`config.mk`:
```
export PLATFORM = asap7
export DESIGN_NAME = usb2_ep0_host_req
export DESIGN_NICKNAME = d
export VERILOG_FILES = /design/src/rtl/usb2_ep0_host_req.sv
export SDC_FILE = /design/constraint.sdc
export NUM_CORES = 1
export LEC_CHECK = 0
export CORE_MARGIN = 1
export CORE_UTILIZATION = 30
export CORNER = WC
export CTS_BUF_LIST = BUFx4_ASAP7_75t_R BUFx8_ASAP7_75t_R BUFx16f_ASAP7_75t_R
export CTS_CLUSTER_DIAMETER = 30
export DETAILED_ROUTE_END_ITERATION = 7
export DONT_BUFFER_PORTS = 1
export PLACE_DENSITY = 0.5
export SYNTH_ARGS = -nofsm -noshare
export SYNTH_HDL_FRONTEND = slang
export SYNTH_SLANG_ARGS = --single-unit
```
`constraint.sdc`:
```
# times in ps, capacitances in fF
create_clock -name phy_clk -period 2230 [get_ports phy_clk]
set_input_delay 446 -clock phy_clk [delete_from_list [all_inputs] [get_ports phy_clk]]
set_output_delay 446 -clock phy_clk [all_outputs]
set_load 0.5 [all_outputs]
```
`src/rtl/usb2_ep0_host_req.sv`:
```
// usb2_ep0_host_req: EP0 control-transfer initiator. Writes a SETUP packet plus CRC16,
// commits it, reads back the endpoint response and re-arms the endpoint.
module usb2_ep0_host_req #(
    parameter int RD_LAT   = 1,
    parameter int MAX_RESP = 64,
    parameter int TIMEOUT  = 4096
) (
    input  logic        phy_clk,
    input  logic        reset,
    input  logic        req_start,
    input  logic [7:0]  req_type,
    input  logic [7:0]  req_request,
    input  logic [15:0] req_val,
    input  logic [15:0] req_idx,
    input  logic [15:0] req_len,
    output logic        req_busy,
    output logic        req_done,
    output logic        req_err,
    output logic [9:0]  resp_len,
    output logic [7:0]  resp_data,
    output logic [8:0]  resp_index,
    output logic        resp_valid,
    output logic [8:0]  buf_in_addr,
    output logic [7:0]  buf_in_data,
    output logic        buf_in_wren,
    input  logic        buf_in_ready,
    output logic        buf_in_commit,
    output logic [9:0]  buf_in_commit_len,
    input  logic        buf_in_commit_ack,
    output logic [8:0]  buf_out_addr,
    input  logic [7:0]  buf_out_q,
    input  logic [9:0]  buf_out_len,
    input  logic        buf_out_hasdata,
    output logic        buf_out_arm,
    input  logic        buf_out_arm_ack
);
    typedef enum logic [3:0] {
        IDLE, WAIT_READY, WRITE, COMMIT, COMMIT_REL, WAIT_DATA, READ, ARM, ARM_REL, DONE
    } state_t;

    state_t      state, nxt;
    logic [7:0]  f_type, f_req;
    logic [15:0] f_val, f_idx, f_len;
    logic [15:0] tcnt;
    logic [3:0]  wr_cnt;
    logic [10:0] rcnt;
    logic [9:0]  n, n_now;
    logic [RD_LAT-1:0] vpipe;
    logic [8:0]  ipipe [RD_LAT];
    logic [63:0] setup;
    logic [79:0] pkt;
    logic        wait_st, to, issue, rd_last;

    // Reflected bit-serial USB CRC16 over the 8 SETUP bytes, LSB of byte 0 first.
    function automatic logic [15:0] crc16(input logic [63:0] d);
        logic [15:0] c;
        c = 16'hFFFF;
        for (int i = 0; i < 64; i++)
            c = (c >> 1) ^ ((c[0] ^ d[i]) ? 16'hA001 : 16'h0000);
        return ~c;
    endfunction

    assign setup   = {f_len, f_idx, f_val, f_req, f_type};
    assign pkt     = {crc16(setup), setup};
    assign wait_st = state inside {WAIT_READY, COMMIT, COMMIT_REL, WAIT_DATA, ARM, ARM_REL};
    assign to      = wait_st && tcnt == 16'(TIMEOUT);
    assign n_now   = buf_out_len > 10'(MAX_RESP) ? 10'(MAX_RESP) : buf_out_len;
    assign issue   = state == READ && rcnt < {1'b0, n};
    assign rd_last = rcnt == {1'b0, n} + 11'(RD_LAT - 1);

    always_ff @(posedge phy_clk or posedge reset) begin
        if (reset) state <= IDLE;
        else       state <= nxt;
    end

    always_comb begin
        nxt = state;
        case (state)
            IDLE:       nxt = req_start ? WAIT_READY : IDLE;
            WAIT_READY: nxt = to ? DONE : buf_in_ready ? WRITE : WAIT_READY;
            WRITE:      nxt = wr_cnt == 4'd9 ? COMMIT : WRITE;
            COMMIT:     nxt = to ? DONE : buf_in_commit_ack ? COMMIT_REL : COMMIT;
            COMMIT_REL: nxt = to ? DONE : !buf_in_commit_ack ? WAIT_DATA : COMMIT_REL;
            WAIT_DATA:  nxt = to ? DONE : !buf_out_hasdata ? WAIT_DATA : n_now == 10'd0 ? ARM : READ;
            READ:       nxt = rd_last ? ARM : READ;
            ARM:        nxt = to ? DONE : buf_out_arm_ack ? ARM_REL : ARM;
            ARM_REL:    nxt = to ? DONE : !buf_out_arm_ack ? DONE : ARM_REL;
            DONE:       nxt = IDLE;
            default:    nxt = IDLE;
        endcase
    end

    // Handshake strobes are decoded from state so an async reset drops them at once.
    always_comb begin
        req_busy          = state != IDLE;
        req_done          = state == DONE;
        buf_in_wren       = state == WRITE;
        buf_in_addr       = {5'd0, wr_cnt};
        buf_in_data       = pkt[{wr_cnt, 3'b000} +: 8];
        buf_in_commit     = state == COMMIT && !to;
        buf_in_commit_len = buf_in_commit ? 10'd10 : 10'd0;
        buf_out_arm       = state == ARM && !to;
        buf_out_addr      = rcnt[8:0];
        resp_valid        = vpipe[RD_LAT-1];
        resp_index        = ipipe[RD_LAT-1];
        resp_data         = resp_valid ? buf_out_q : 8'd0;
    end

    always_ff @(posedge phy_clk or posedge reset) begin
        if (reset) begin
            f_type   <= '0;
            f_req    <= '0;
            f_val    <= '0;
            f_idx    <= '0;
            f_len    <= '0;
            req_err  <= 1'b0;
            resp_len <= '0;
            tcnt     <= '0;
            wr_cnt   <= '0;
            rcnt     <= '0;
            n        <= '0;
            vpipe    <= '0;
            for (int i = 0; i < RD_LAT; i++) ipipe[i] <= '0;
        end else begin
            tcnt <= nxt != state ? 16'd0 : tcnt + 16'd1;
            if (state == IDLE && req_start) begin
                f_type   <= req_type;
                f_req    <= req_request;
                f_val    <= req_val;
                f_idx    <= req_idx;
                f_len    <= req_len;
                req_err  <= 1'b0;
                resp_len <= '0;
            end
            if (to) req_err <= 1'b1;
            wr_cnt <= state == WAIT_READY ? 4'd0 : (state == WRITE && wr_cnt != 4'd9) ? wr_cnt + 4'd1 : wr_cnt;
            rcnt   <= state == READ ? rcnt + 11'd1 : 11'd0;
            if (state == WAIT_DATA && buf_out_hasdata) n <= n_now;
            if (state == READ && rd_last) resp_len <= n;
            vpipe[0] <= issue;
            ipipe[0] <= rcnt[8:0];
            for (int i = 1; i < RD_LAT; i++) begin
                vpipe[i] <= vpipe[i-1];
                ipipe[i] <= ipipe[i-1];
            end
        end
    end
endmodule

```
-- Word-level counts from Yosys, hierarchy flattened
Index checks and enable logic that the tools add are counted.
- flip-flop bits (word level): 130
- reduce and logical (&&, ||, !) cells: 16
- muxes and demuxes: 92
- add/sub/neg operators: 3
- shift-type cells: 1
- order comparisons: 2
- bitwise logic cells: 128
- eq/ne operators: 14
- operators by type and width (kind ; number):
    $mux 16 ; 65
    $xor 15x16->16 ; 63
    $shiftx 80x8->8 ; 1
    $xor 1x1->1 ; 63
    $mux 4 ; 9
    $pmux 4 s9 ; 1
    $mux 10 ; 3
    $add 16x1->16 const B ; 1
    $eq 16x13->1 const B ; 1
    $eq 4x3->1 const B ; 4
    $not 16->16 ; 1
    $not 15->15 ; 1
    $eq 4x4->1 const B ; 3
    $add 11x1->11 const B ; 1
    $eq 11x10->1 ; 1
    $lt 11x10->1 ; 1
    $mux 11 ; 1
    $gt 10x7->1 const B ; 1
    $logic_not 10->1 ; 1
    $mux 1 ; 9
    $eq 4x2->1 const B ; 2
    $logic_and 1x1->1 ; 8
    $mux 8 ; 1
    $reduce_bool 2->1 ; 3
    other kinds (10) ; 11

-- Longest topological paths before layout
Gate-level depths: netlist of the first run.
- depth after elaboration: 193
- mapped depth: 13
- depth with buffers taken out: 12

-- Least setup slack after synthesis of the first run
OpenSTA, ideal clock, no wires.
- path type: register -> output
- start point: register f_type[7]
- end point: output buf_in_data[7]
- path slack: 1110.4 ps
- path buffers: 1
- arrival: 673.6 ps
- stages on the path, launching flop included: 14
- cell sequence: DFFASRHQNx1 -> XOR2x1 -> XNOR2x2 -> XNOR2x2 -> XNOR2x1 -> XNOR2x1 -> XNOR2x1 -> XNOR2x1 -> XNOR2x1 -> XOR2x2 -> XNOR2x1 -> AO21x1 -> AO32x1 -> BUFx3
- longest elaborated chain between the ends: 173
- RTL lines (element ; RTL line ; RTL):
    from (decl) ; 42 ; logic [7:0] f_type, f_req;
    from (signal assigned) ; 127 ; f_type <= req_type;
    $xor 1x1->1 ; 59 ; c = (c >> 1) ^ ((c[0] ^ d[i]) ? 16'hA001 : 16'h0000);
    $mux 16 ; 59 ;
    $xor 15x16->16 ; 59 ;
    $xor 1x1->1 ; 59 ;
    $mux 16 ; 59 ;
    $xor 15x16->16 ; 59 ;
    $xor 1x1->1 ; 59 ;
    $mux 16 ; 59 ;
    [... 157 more ...] ; n/a ;
    $xor 1x1->1 ; 59 ;
    $mux 16 ; 59 ;
    $xor 15x16->16 ; 59 ;
    $xor 1x1->1 ; 59 ;
    $mux 16 ; 59 ;
    $xor 15x16->16 ; 59 ;
    $not 16->16 ; 60 ; return ~c;
    $shiftx 80x8->8 * ; 99 ; buf_in_data = pkt[{wr_cnt, 3'b000} +: 8];
    to (decl) ; 24 ; output logic [7:0] buf_in_data,
Every way passes the cells marked *; elsewhere a longest branch is shown, timed or not.

-- Worst setup path after layout of the first run
- start point: register f_val[7]
- end point: output buf_in_data[0]
- longest elaborated chain between the ends: 125
- RTL lines (element ; RTL line ; RTL):
    from (decl) ; 43 ; logic [15:0] f_val, f_idx, f_len;
    from (signal assigned) ; 129 ; f_val <= req_val;
    $xor 1x1->1 * ; 59 ;
    $mux 16 * ; 59 ;
    $xor 15x16->16 * ; 59 ;
    $xor 1x1->1 ; 59 ;
    $mux 16 ; 59 ;
    $xor 15x16->16 * ; 59 ;
    $xor 1x1->1 ; 59 ;
    $mux 16 ; 59 ;
    [... 109 more ...] ; n/a ;
    $xor 1x1->1 ; 59 ;
    $mux 16 ; 59 ;
    $xor 15x16->16 * ; 59 ;
    $xor 1x1->1 ; 59 ;
    $mux 16 ; 59 ;
    $xor 15x16->16 * ; 59 ;
    $not 16->16 * ; 60 ;
    $shiftx 80x8->8 * ; 99 ;
Marked as above.

==> impl_metrics.ini, run 1 <==
[grt]
grt_pass1_vias = 7164
grt-ovfl-total = 0
grt_max_degree = 72
grt_pass1_wl_um = 4480
globalRouteTotalUtil_pct = 7.54

[final_layout]
final_area_um2 = 137
n_antenna_cell = 0
nFillCells = 1974
fin_cells = 1122
area_delta_synth_final_pct = 10.0
nNetsFinal = 1048
drive_above_1_share_pct = 35.7

[yosys]
netlist_instances = 872
synth.avg_cell_area_um2 = 0.143
yosysSeqAreaShare_pct = 37.7
synth.distinct_cells = 31
ys_warn_count = 1
syn_area_um2 = 125
async_flop_share_pct = 100
synth-main-ff-cell = DFFASRHQNx1
ys_ff_latch = 124

[route]
drt-m2-wl_um = 1170
wl_m3_um = 1370
firstDrtPassIters = 3
wl_per_cell_um = 2.73
first_iter_violations = 148
m4_length_um = 294
vias = 7917
routed_wl_um = 3060
drc = 0
ant_nets = 0
via_per_inst = 7.06

[clock_tree]
clk_path_buf_depth = 2
clkTransAtPathRegs_ps = 21
clk-insertion-delay-late_ps = 168
cts_tree = built
cts_setup_buffers = 0
cts-resized-gates = 0
cts_inserted_buffers = 17
clkSinkCount = 124
htree_levels = 4
postCtsHoldBufs = 0
cts-root-buf = BUFx4

[worst_setup_path]
worstPathMaxFanout = 4
cp-start-kind = flip-flop
critPathCaptureType = output port
rrSetupSlack_ps = 1446
required_ps = 1784
critical_path_class = reg2out
arrival_ps = 856

[die]
dieArea_um2 = 501
start_util_pct = 30.3
die_w_um = 22.4
core_um2 = 411
die_h_um = 22.4
fp-row-count = 75
ios = 159

[job]
max_cap_violations = 0

[sta]
finalSetupViolations = 0
fin_skew_ps = 11.8
finalWorstSetupSlack_ps = 928
rsz0062_at_grt = false
hold_viol = 0
layout_min_cycle_time_ps = 1302
max_freq_mhz = 768
setup_tns_ps = 0
drv_slew = 0
slew_headroom_pct = 24.5
final.period_utilization_pct = 58.4
worst_pin_slew_ps = 242

[hold_path]
hold_class = reg2reg

[place]
placed_cell_area_um2 = 130
placed_cells = 1090
placement.io_buffers = 0
gp_congestion = 0.566
dp_slack_ps = 1100
hpwlAfterDp_um = 2370

[outcome]
status = finished, final reports clean
-- registers in the layout, summed over array words and instances (netlist names) --
signal and cells:
f_idx 16, f_len 16, f_req 8, f_type 8
f_val 16, n 7, rcnt 11, req_err 1
resp_index 9, resp_len 7, resp_valid 1, state 4
tcnt 16, wr_cnt 4
-- area by class of cell --
type                    instances  area, µm²  share of cell area (%)
multi-input cells             587       68.3                    49.9
clock inverters                13       1.52                    1.11
repair buffers                  5      0.467                   0.340
inverters                      84       3.72                    2.71
tie cells                     140       6.12                    4.47
clock buffers                  19       5.51                    4.02
flip-flops and latches        124       47.0                    34.3
well taps                     150       4.37                    3.19
-- through the flow --
| stage | hold slack, ps | util (%) |
|---|---|---|
| global route | 106 | 33.3 |
| finish | 98.5 | 33.3 |
| CTS | 101 | 33.3 |
| global placement | 102 | 31.6 |
| floorplan | 90.6 | - |
| detailed placement | 103 | 31.6 |
-- critical path: stages (launching register included) --
cell and delay [ps]:
DFFASRHQNx1 117, XNOR2x1 53, XNOR2x1 55, XNOR2x2 73, XNOR2x2 46, XNOR2x2 55, XNOR2x1 35, XNOR2x1 38
XNOR2x1 40, XOR2x2 61, XNOR2x1 40, NOR3x1 25, OR3x1 50
-- metal layers --
metal	GRT usage, %	part of all wire (%)	vias to the layer above
M1	-	-	2778
M2	16.2	38	4561
M3	13.4	45	416
M4	4.23	9.6	156
M5	3.69	7.6	4
M6	0	0	2
M7	0	0	-
-- placed cells by master, fill, tap and decap left out, types with 30 or more instances in the layout --
cell | synthesis | layout
OR3x1 | 36 | 36
NAND2x1 | 92 | 92
OA21x2 | 79 | 79
INVx1 | 84 | 83
XNOR2x1 | 48 | 48
OR2x2 | 41 | 41
DFFASRHQNx1 | 124 | 124
XNOR2x2 | 101 | 101
TIEHIx1 | 1 | 124
AND3x1 | 30 | 30
OA211x2 | 37 | 37
-- worst paths after layout --
path,startpoint,endpoint,cells after the start
max in group asynchronous,reset,f_len[9],2
min in group asynchronous,reset,f_idx[1],1
min reg2reg,rcnt[2],resp_index[2],1
min,rcnt[2],resp_index[2],1
max reg2reg,wr_cnt[0],tcnt[12],7
max,f_val[7],buf_in_data[0],12
-- cells by family (layout without fill, tap and decap cells) --
family | Yosys count | count (layout) | synth area share (%)
xor+xnor | 171 | 171 | 22.6
compound gates | 162 | 162 | 13.9
flops | 124 | 124 | 37.7
fa+ha+maj | 3 | 3 | 0.316
other cells | 2 | 140 | 0.0702
buf+inv | 159 | 121 | 7.35
simple gates | 251 | 251 | 18.0
-- cell usage after synthesis (2+ instances only) --
library cell,count,share of area (%)
DFFASRHQNx1,124,38
XNOR2x2,101,13
NAND2x1,92,6.5
INVx1,84,2.9
OA21x2,79,6.5
BUFx2,74,4.3
XNOR2x1,48,6.7
OR2x2,41,2.9
OA211x2,37,3.5
OR3x1,36,2.5
AND3x1,30,2.1
AND2x2,29,2.0
AO21x1,19,1.3
XOR2x2,18,2.3
AO32x1,12,1.1
AO22x1,8,0.84
AND4x1,7,0.57
OR4x1,6,0.49
AND5x1,4,0.37
XOR2x1,4,0.56
MAJx2,3,0.32
NOR2x1,3,0.21
OAI21x1,3,0.28
AOI21x1,2,0.19
OR5x1,2,0.19
Power of run 1 is left out: the tool's default activity adds up to more than one toggle a clock period on the data nets, which glitch-free logic cannot reach.
==> run 2: changes to the inputs <==
clock period = 1345 ps   (was 2230 ps; I/O delays follow)
==> impl_metrics.ini, run 2 (synthesis gave the netlist of run 1 again) <==
[die]
fp-row-count = 75
die_w_um = 22.4
ios = 159
start_util_pct = 30.3
core_um2 = 411
die_h_um = 22.4
dieArea_um2 = 501

[sta]
hold_viol = 0
layout_min_cycle_time_ps = 1122
setup_tns_ps = 0
final.period_utilization_pct = 83.5
max_freq_mhz = 891
fin_skew_ps = 13.2
rsz0062_at_grt = false
finalSetupViolations = 0
drv_slew = 0
finalWorstSetupSlack_ps = 223
slew_headroom_pct = 20.9
worst_pin_slew_ps = 253

[final_layout]
multi_input_area_um2 = 68.3
nFillCells = 1919
drive_above_1_share_pct = 35.7
area_delta_synth_final_pct = 10.1
final_cell_mix = 124 x DFFASRHQNx1, 124 x TIEHIx1, 101 x XNOR2x2
seq_area_um2 = 47.0
n_antenna_cell = 0
nNetsFinal = 1048

[clock_tree]
clkTransAtPathRegs_ps = 23
clkSinkCount = 124
clk-insertion-delay-late_ps = 167
cts_inserted_buffers = 17
cts-resized-gates = 0
cts-root-buf = BUFx4
cts_setup_buffers = 0
clk_path_buf_depth = 2
postCtsHoldBufs = 0
cts_tree = built
htree_levels = 4

[worst_setup_path]
worstPathMaxFanout = 4
cp-start-kind = flip-flop
arrival_ps = 853
required_ps = 1076
critical_path_class = reg2out
critPathCaptureType = output port

[route]
wl_per_cell_um = 2.71
drc = 0
routed_wl_um = 3040
first_iter_violations = 160
vias = 7856
via_per_inst = 7.00
firstDrtPassIters = 4
ant_nets = 0

[grt]
grt_pass1_wl_um = 4400
grt-ovfl-total = 0
grt_pass1_vias = 7082
globalRouteTotalUtil_pct = 7.40
grt_max_degree = 75

[place]
dp_slack_ps = 393
hpwlAfterDp_um = 2360
placement.io_buffers = 0
gp_congestion = 0.582

[outcome]
status = finished, final reports clean

[job]
max_cap_violations = 0

[hold_path]
hold_class = reg2reg
==> run 2: cell count changes in the layout (fill, tap and decap cells not counted), sizes merged <==
cell  change
INV       +1
BUF       -1
==> run 2: path summary, 6_finish.rpt <==
kind                           start              to  slack, ps  depth (start not counted)
setup / recovery           f_type[0]  buf_in_data[0]        223                         12
hold / removal               rcnt[8]   resp_index[8]         99                          1
setup reg to reg            state[2]        tcnt[15]        601                          9
hold reg to reg              rcnt[8]   resp_index[8]         99                          1
max in group asynchronous      reset        state[1]        995                          2
min in group asynchronous      reset        f_val[5]        120                          1
==> run 2: layer usage <==
| metal | wire, µm | up-vias | part of all wire (%) | global-route usage, % |
|---|---|---|---|---|
| M2 | 1140 | 4482 | 37 | 15.7 |
| M5 | 222 | 2 | 7.3 | 3.89 |
| M7 | 0 | - | 0 | 0 |
| M6 | 0 | 2 | 0 | 0 |
| M3 | 1400 | 428 | 46 | 13.4 |
| M1 | - | 2781 | - | - |
| M4 | 286 | 161 | 9.4 | 3.76 |
==> run 2: critical path, cell delays in order, from the launching register on <==
cell and delay, ps:
DFFASRHQNx1 120, XNOR2x1 60, XNOR2x1 52, XNOR2x1 49
XNOR2x1 40, XNOR2x2 65, XOR2x1 45, XNOR2x1 40
XNOR2x1 39, XOR2x2 61, XNOR2x1 40, NOR3x1 26
OR3x1 51
==> run 2: cell type report <==
| class | instances | area share (%) |
|---|---|---|
| well taps | 150 | 3.19 |
| multi-input cells | 587 | 49.8 |
| tie cells | 140 | 4.46 |
| clock inverters | 14 | 1.31 |
| clock buffers | 18 | 3.89 |
| repair buffers | 5 | 0.340 |
| flip-flops and latches | 124 | 34.3 |
| inverters | 84 | 2.71 |
==> run 2: metrics by stage <==
stage / cells / hold slack, ps / area, µm² / utilization [%]
6_report: 1122 / 98.7 / 137 / 33.4
3_5_place_dp: 1090 / 101 / 130 / 31.6
3_3_place_gp: 1090 / 102 / 130 / 31.6
2_1_floorplan: 1010 / 90.6 / 131 / -
5_1_grt: 1122 / 94.4 / 137 / 33.4
4_1_cts: 1122 / 96.5 / 137 / 33.4
Power of run 2 is left out for the same reason.
